===== config.mk =====
export PLATFORM = ihp-sg13g2
export DESIGN_NAME = pe_au
export DESIGN_NICKNAME = d
export VERILOG_FILES = /design/src/rtl/pe_au_pkg.sv /design/src/rtl/pe_au_pipe_reg.sv /design/src/rtl/pe_au.sv
export SDC_FILE = /design/constraint.sdc
export NUM_CORES = 2
export LEC_CHECK = 0
export BUFFER_PORTS_ARGS = -buffer_cell sg13g2_buf_4
export CAP_MARGIN = 10
export CORE_AREA = 25 25 398 401
export DETAILED_ROUTE_END_ITERATION = 10
export DIE_AREA = 0 0 423 426
export GPL_TIMING_DRIVEN = 0
export HOLD_SLACK_MARGIN = 0.06
export PLACE_DENSITY = 0.67
export SKIP_CTS_REPAIR_TIMING = 1
export SYNTH_ARGS = -nofsm -noshare
export SYNTH_HDL_FRONTEND = slang
export SYNTH_SLANG_ARGS = --single-unit

===== constraint.sdc =====
create_clock -name clock_i -period 5.1 [get_ports clock_i]
set_input_delay 0.255 -clock clock_i [delete_from_list [all_inputs] [get_ports clock_i]]
set_output_delay 0.255 -clock clock_i [all_outputs]
set_load 0.01 [all_outputs]

===== src/rtl/pe_au_pkg.sv =====
// Shared widths, OPMODE field layout and operand-select codes for the PE arithmetic unit.
package pe_au_pkg;

    localparam int unsigned A_W   = 27;
    localparam int unsigned B_W   = 18;
    localparam int unsigned P_W   = 48;
    localparam int unsigned M_W   = A_W + B_W;
    localparam int unsigned SHIFT = 17;

    localparam int unsigned OP_W     = 9;
    localparam int unsigned OP_X_LSB = 0;
    localparam int unsigned OP_X_W   = 2;
    localparam int unsigned OP_Y_LSB = 2;
    localparam int unsigned OP_Y_W   = 2;
    localparam int unsigned OP_Z_LSB = 4;
    localparam int unsigned OP_Z_W   = 3;
    localparam int unsigned OP_W_LSB = 7;
    localparam int unsigned OP_W_W   = 2;

    localparam logic [P_W-1:0] P_ONES = {P_W{1'b1}};

    typedef enum logic [1:0] {
        X_ZERO = 2'b00,
        X_M    = 2'b01,
        X_P    = 2'b10,
        X_AB   = 2'b11
    } x_sel_e;

    // Y_MPART is the partial-product companion of X_M; M is counted once via X.
    typedef enum logic [1:0] {
        Y_ZERO  = 2'b00,
        Y_MPART = 2'b01,
        Y_ONES  = 2'b10,
        Y_C     = 2'b11
    } y_sel_e;

    typedef enum logic [2:0] {
        Z_ZERO     = 3'b000,
        Z_PCIN     = 3'b001,
        Z_P        = 3'b010,
        Z_C        = 3'b011,
        Z_RSV4     = 3'b100,
        Z_PCIN_SHR = 3'b101,
        Z_P_SHR    = 3'b110,
        Z_RSV7     = 3'b111
    } z_sel_e;

    typedef enum logic [1:0] {
        W_ZERO = 2'b00,
        W_P    = 2'b01,
        W_RSV  = 2'b10,
        W_C    = 2'b11
    } w_sel_e;

    // Arithmetic right shift used for cascade accumulation across PEs.
    function automatic logic [P_W-1:0] cascade_shr(input logic [P_W-1:0] v);
        return P_W'($signed(v) >>> SHIFT);
    endfunction

endpackage


===== src/rtl/pe_au_pipe_reg.sv =====
// Optional single pipeline stage with enable and synchronous active-low reset; STAGES=0 is a wire.
module pe_au_pipe_reg #(
    parameter int unsigned WIDTH  = 8,
    parameter int unsigned STAGES = 1
) (
    input  logic             clk,
    input  logic             rst_n,
    input  logic             en,
    input  logic [WIDTH-1:0] d,
    output logic [WIDTH-1:0] q
);

    generate
        if (STAGES == 0) begin : g_wire
            logic unused_ctrl;
            assign unused_ctrl = ^{clk, rst_n, en};
            assign q = d;
        end else begin : g_reg
            // Stage register: reset wins over enable.
            always_ff @(posedge clk) begin
                if (!rst_n) begin
                    q <= '0;
                end else if (en) begin
                    q <= d;
                end
            end
        end
    endgenerate

endmodule


===== src/rtl/pe_au.sv =====
// PE arithmetic unit: signed 27x18 multiply feeding a four-operand 48-bit adder into the P register.
module pe_au
    import pe_au_pkg::*;
#(
    parameter int unsigned ABREG = 1,
    parameter int unsigned MREG  = 1,
    parameter int unsigned CREG  = 1
) (
    input  logic            clock_i,
    input  logic            reset_n_i,
    input  logic            CREG_en_i,
    input  logic [OP_W-1:0] OPMODE_i,
    input  logic [A_W-1:0]  A_i,
    input  logic [B_W-1:0]  B_i,
    input  logic [P_W-1:0]  C_i,
    input  logic [P_W-1:0]  PCIN_i,
    output logic [P_W-1:0]  P_o,
    output logic [P_W-1:0]  PCOUT_o
);

    logic [A_W-1:0]        a_q;
    logic [B_W-1:0]        b_q;
    logic signed [M_W-1:0] a_ext;
    logic signed [M_W-1:0] b_ext;
    logic signed [M_W-1:0] prod;
    logic [P_W-1:0]        m_d;
    logic [P_W-1:0]        m_q;
    logic [P_W-1:0]        c_q;
    logic [P_W-1:0]        ab_cat;
    logic [P_W-1:0]        p_q;
    logic [P_W-1:0]        p_next;
    logic [P_W-1:0]        x_op;
    logic [P_W-1:0]        y_op;
    logic [P_W-1:0]        z_op;
    logic [P_W-1:0]        w_op;
    x_sel_e                x_sel;
    y_sel_e                y_sel;
    z_sel_e                z_sel;
    w_sel_e                w_sel;

    pe_au_pipe_reg #(.WIDTH(A_W), .STAGES(ABREG)) u_a_reg (
        .clk   (clock_i),
        .rst_n (reset_n_i),
        .en    (1'b1),
        .d     (A_i),
        .q     (a_q)
    );

    pe_au_pipe_reg #(.WIDTH(B_W), .STAGES(ABREG)) u_b_reg (
        .clk   (clock_i),
        .rst_n (reset_n_i),
        .en    (1'b1),
        .d     (B_i),
        .q     (b_q)
    );

    // Operands widened to the full product width so the signed product cannot truncate.
    assign a_ext = M_W'($signed(a_q));
    assign b_ext = M_W'($signed(b_q));
    assign prod  = a_ext * b_ext;
    assign m_d   = {{(P_W - M_W){prod[M_W-1]}}, prod};

    pe_au_pipe_reg #(.WIDTH(P_W), .STAGES(MREG)) u_m_reg (
        .clk   (clock_i),
        .rst_n (reset_n_i),
        .en    (1'b1),
        .d     (m_d),
        .q     (m_q)
    );

    pe_au_pipe_reg #(.WIDTH(P_W), .STAGES(CREG)) u_c_reg (
        .clk   (clock_i),
        .rst_n (reset_n_i),
        .en    (CREG_en_i),
        .d     (C_i),
        .q     (c_q)
    );

    assign ab_cat = {{(P_W - M_W){1'b0}}, a_q, b_q};

    assign x_sel = x_sel_e'(OPMODE_i[OP_X_LSB +: OP_X_W]);
    assign y_sel = y_sel_e'(OPMODE_i[OP_Y_LSB +: OP_Y_W]);
    assign z_sel = z_sel_e'(OPMODE_i[OP_Z_LSB +: OP_Z_W]);
    assign w_sel = w_sel_e'(OPMODE_i[OP_W_LSB +: OP_W_W]);

    // X/Y/Z/W operand selection.
    always_comb begin
        x_op = '0;
        y_op = '0;
        z_op = '0;
        w_op = '0;

        case (x_sel)
            X_M:     x_op = m_q;
            X_P:     x_op = p_q;
            X_AB:    x_op = ab_cat;
            default: x_op = '0;
        endcase

        case (y_sel)
            Y_ONES:  y_op = P_ONES;
            Y_C:     y_op = c_q;
            default: y_op = '0;
        endcase

        case (z_sel)
            Z_PCIN:     z_op = PCIN_i;
            Z_P:        z_op = p_q;
            Z_C:        z_op = c_q;
            Z_PCIN_SHR: z_op = cascade_shr(PCIN_i);
            Z_P_SHR:    z_op = cascade_shr(p_q);
            default:    z_op = '0;
        endcase

        case (w_sel)
            W_P:     w_op = p_q;
            W_C:     w_op = c_q;
            default: w_op = '0;
        endcase
    end

    // Four-operand sum, wrapping modulo 2^48.
    assign p_next = x_op + y_op + z_op + w_op;

    // Result register; loads every cycle.
    always_ff @(posedge clock_i) begin
        if (!reset_n_i) begin
            p_q <= '0;
        end else begin
            p_q <= p_next;
        end
    end

    assign P_o     = p_q;
    assign PCOUT_o = p_q;

endmodule


==> results.sh <==
export IMPL_cpPeakStageDelay_ns=0.27
export IMPL_final_period_minus_worst_setup_slack_ns=5.339
export IMPL_syn_cell_area_um2=68870
export IMPL_final_core_util_pct=61.26
export IMPL_report_final_hold_viol_count=0
export IMPL_detailedPlacementHpwl_um=174700
export IMPL_crit_path_start_kind="register"
export IMPL_clock_power_share_pct=18.2
export IMPL_avgSynthCellArea_um2=11.44
export IMPL_cts_buffers_inserted=49
export IMPL_combPwrFrac_pct=57.6
export IMPL_yosys_warnings=1
export IMPL_crit_reg2reg_capture="u_m_reg.q[44]"
export IMPL_global_route_wire_length_before_repair_um=296900
export IMPL_cp_num_cells=41
export IMPL_detail_route_first_pass_iterations=5
export IMPL_failing_checks="fanout limit, setup timing"
export IMPL_grt_overflow_total=0
export IMPL_dieHeight_um=426
export IMPL_regArea_um2=9145
export IMPL_fp_coreArea_um2=139400
export IMPL_die_area_um2=180200
export IMPL_critPathCapture="u_m_reg.q[44]"
export IMPL_share_of_the_clock_period_used_by_the_worst_path_after_layout_pct=104.7
export IMPL_grt_pass1_vias=40190
export IMPL_metal3RoutedLength_um=92270
export IMPL_power_density_nw_per_um2=129.9
export IMPL_io_pins=249
export IMPL_area_of_combinational_cells_with_multiple_inputs_um2=53120
export IMPL_synth_seq_area_share_pct=13.23
export IMPL_fillers=7761
export IMPL_vias=44950
export IMPL_drv_fanout=3
export IMPL_drv_slew=0
export IMPL_finalWorstSetupSlack_ns=-0.2389
export IMPL_netlist_instances=6020
export IMPL_globalplace_congestion=0.5869
export IMPL_drt_metal2_wl_um=96480
export IMPL_detail_route_vias_per_cell=6.278
export IMPL_postSynthRegisterBits=186
export IMPL_p_leak_nw=3959
export IMPL_io_buffer_count=240
export IMPL_die_width_um=423
export IMPL_worst_r2r_startpoint="u_a_reg.q[8]"
export IMPL_maximum_count_of_clock_buffers_along_a_single_path=3
export IMPL_synth_lib_cells_used_distinct=36
export IMPL_power_switching_mw=4.381
export IMPL_critical_path_slowest_cell="sg13g2_xnor2_1"
export IMPL_first_iter_violations=3747
export IMPL_internal_power_mw=6.706
export IMPL_design_final_nets=7305
export IMPL_grt_antenna_before_repair=0
export IMPL_slew_limit_headroom_pct=78.06
export IMPL_highest_clock_rate_mhz=187.3
export IMPL_ys_flop_type="sg13g2_dfrbpq_1"
export IMPL_r2r_cells=41
export IMPL_cts_sink_count=186
export IMPL_clk_latency_ns=0.32
export IMPL_timing_critical_path_from="u_a_reg.q[8]"
export IMPL_finalSetupViolCount=5
export IMPL_reg2reg_setup_slack_ns=-0.24
export IMPL_finClkSkew_ns=0.01723
export IMPL_clock_slew_seen_by_the_registers_of_the_worst_setup_and_hold_paths_ns=0.02
export IMPL_vdd_ir_drop_worst_mv=13.44
export IMPL_tritoncts_clock_tree="done"
export IMPL_cts_htree_levels=5
export IMPL_route_top_layer_used="Metal5"
export IMPL_gr_usage_all_layers_pct=14.34
export IMPL_wl_per_cell_um=30.40
export IMPL_num_tap_cells=0
export IMPL_cp_data_arrival_time_ns=5.53
export IMPL_timing_hold_worst_class="in2reg"
export IMPL_timing_worst_slew_pin_value_ns=0.5502
export IMPL_required_time_of_the_critical_path_ns=5.29
export IMPL_syn2layout_area_growth_pct=24.00
export IMPL_initial_utilization_pct=49.41
export IMPL_maximum_number_of_pins_on_one_net_before_global_route_repair=17
export IMPL_critPathMaxFanout=6
export IMPL_drc=0
export IMPL_rows=99
export IMPL_power_switching_fraction_pct=39.50
export IMPL_total_power_mw=11.09
export IMPL_worstPathBufferInverterCount=11
export IMPL_postRouteAntennaNets=0
export IMPL_metal4_wirelength_um=27440
export IMPL_drt_total_wl_um=217700
export IMPL_outcome="finished with violations"
export IMPL_critPathKind="reg2reg"
export IMPL_max_cap_violations=0
export IMPL_unrepaired_setup_endpoints_after_global_routing="yes"
export IMPL_clock_tree_root_cell="sg13g2_buf_16"
export IMPL_crit_path_end_kind="register"
export IMPL_sequentialPowerShare_pct=24.2
export IMPL_drive_above_1_share_pct=11.38
export IMPL_crit_family="compound AO/OA/AOI/OAI gates"
final cells by class:
cell class	count	share of cell area, %
flip-flops and latches	186	10.71
clock inverters	6	0.03824
repair buffers	914	13.82
inverters	157	1.020
tie cells	186	1.581
plain buffers	601	7.993
diodes	4	0.02550
multi-input cells	5057	62.21
clock buffers	49	2.603
kinds of logic after synthesis:
group | count (synthesis) | share of synthesized area [%]
other | 1 | 0.01054
and+or+nand+nor | 2386 | 28.29
xor gates and xnor gates | 1214 | 25.59
buffers and inverters | 776 | 10.19
DFF | 186 | 13.23
AOI/OAI and AO/OA | 1310 | 18.81
muxes | 147 | 3.873
power by group through the flow:
stage | Combinational [mW] | Sequential (mW) | Clock (mW)
finish | 6.39 | 2.68 | 2.02
floorplan | 4.16 | 2.54 | 0
CTS | 5.73 | 2.68 | 2.03
global route | 6.91 | 2.71 | 2.11
detailed placement | 5.70 | 2.69 | 0
global placement | 5.51 | 2.69 | 0
metal layers:
| metal | track usage (%) | vias to the layer above |
|---|---|---|
| Metal4 | 2.585 | 185 |
| Metal2 | 32.38 | 20220 |
| Metal1 | - | 21850 |
| Metal3 | 23.27 | 2685 |
| Metal5 | 0.1226 | - |
synth_stat cells, types with 24 or more instances:
cell type	instances	area, um^2
sg13g2_or2_1	132	1198
sg13g2_nand2b_1	190	1724
sg13g2_and3_1	24	304.8
sg13g2_nand3_1	66	598.8
sg13g2_dfrbpq_1	186	9112
sg13g2_buf_2	58	526.2
sg13g2_a21o_1	123	1562
sg13g2_buf_8	63	1486
sg13g2_inv_1	156	849.1
sg13g2_o21ai_1	571	5180
sg13g2_a21oi_1	360	3266
sg13g2_nand2_1	974	7069
sg13g2_nor2_1	493	3578
sg13g2_a221oi_1	43	624.2
sg13g2_buf_1	437	3172
sg13g2_and2_1	209	1896
sg13g2_buf_4	58	841.9
sg13g2_xor2_1	301	4369
sg13g2_nor3_1	39	353.8
sg13g2_mux2_1	147	2667
sg13g2_a22oi_1	210	2278
sg13g2_xnor2_1	913	13250
sg13g2_nand4_1	97	1056
sg13g2_nor2b_1	96	870.9
layout by cell type, fill, tap and decap left out, drive strengths merged, types with 6 or more instances in the layout:
cell / Yosys / final
buf: 619 / 1490
nand2: 979 / 979
xnor2: 913 / 913
o21ai: 571 / 571
nor2: 494 / 494
a21oi: 363 / 363
xor2: 301 / 301
a22oi: 210 / 210
and2: 209 / 209
nand2b: 190 / 190
tiehi: 1 / 186
dfrbpq: 186 / 186
inv: 157 / 163
mux2: 147 / 147
or2: 132 / 132
a21o: 123 / 123
nand4: 97 / 97
nor2b: 96 / 96
dlygate4sd3: 0 / 74
nand3: 66 / 66
a221oi: 43 / 43
nor3: 40 / 40
and3: 24 / 24
nand3b: 20 / 20
or3: 20 / 20
nor4: 10 / 10
and4: 6 / 6
flip-flops by register name, summed over array words and instances (netlist names):
signal / count
u_a_reg.q: 27
PCOUT_o: 48
u_b_reg.q: 18
u_c_reg.q: 48
u_m_reg.q: 45
worst register-to-register path, delay by kind of cell (launching register included):
kind                   cells  stage delay, ns
AO/OA/AOI/OAI             19            2.49
buffers and inverters     11            1.14
AND/OR/NAND/NOR            8            0.81
XOR/XNOR                   3            0.57
flip-flops                 1            0.21
through the flow:
| step | hold WS (ns) | cell area, um^2 | setup TNS, ns | std cells | worst slack (ns) |
|---|---|---|---|---|---|
| floorplan | 0.3020 | 70210 | 0 | 6205 | 0.7991 |
| global placement | 0.3539 | 73690 | -6.176 | 6445 | -0.7966 |
| detailed placement | 0.3573 | 75720 | -25.18 | 6724 | -1.621 |
| CTS | 0.01552 | 77970 | -27.18 | 6779 | -1.663 |
| global route | 0.01252 | 85370 | -3.617 | 7156 | -0.6792 |
| finish | 0.09223 | 85390 | -0.7248 | 7160 | -0.2389 |
worst min-delay path by stage:
| stage | from | to | slack [ns] | cells after the start |
|---|---|---|---|---|
| after global routing | B_i[6] | u_b_reg.q[6] | 0.01 | 2 |
| after floorplan | u_c_reg.q[11] | u_c_reg.q[11] | 0.30 | 2 |
| final | B_i[6] | u_b_reg.q[6] | 0.09 | 2 |
| after global placement | u_c_reg.q[12] | u_c_reg.q[12] | 0.35 | 2 |
| after detailed placement | u_c_reg.q[12] | u_c_reg.q[12] | 0.36 | 2 |
| after CTS | A_i[16] | u_a_reg.q[16] | 0.02 | 2 |
(Power assumes the default switching activity.)
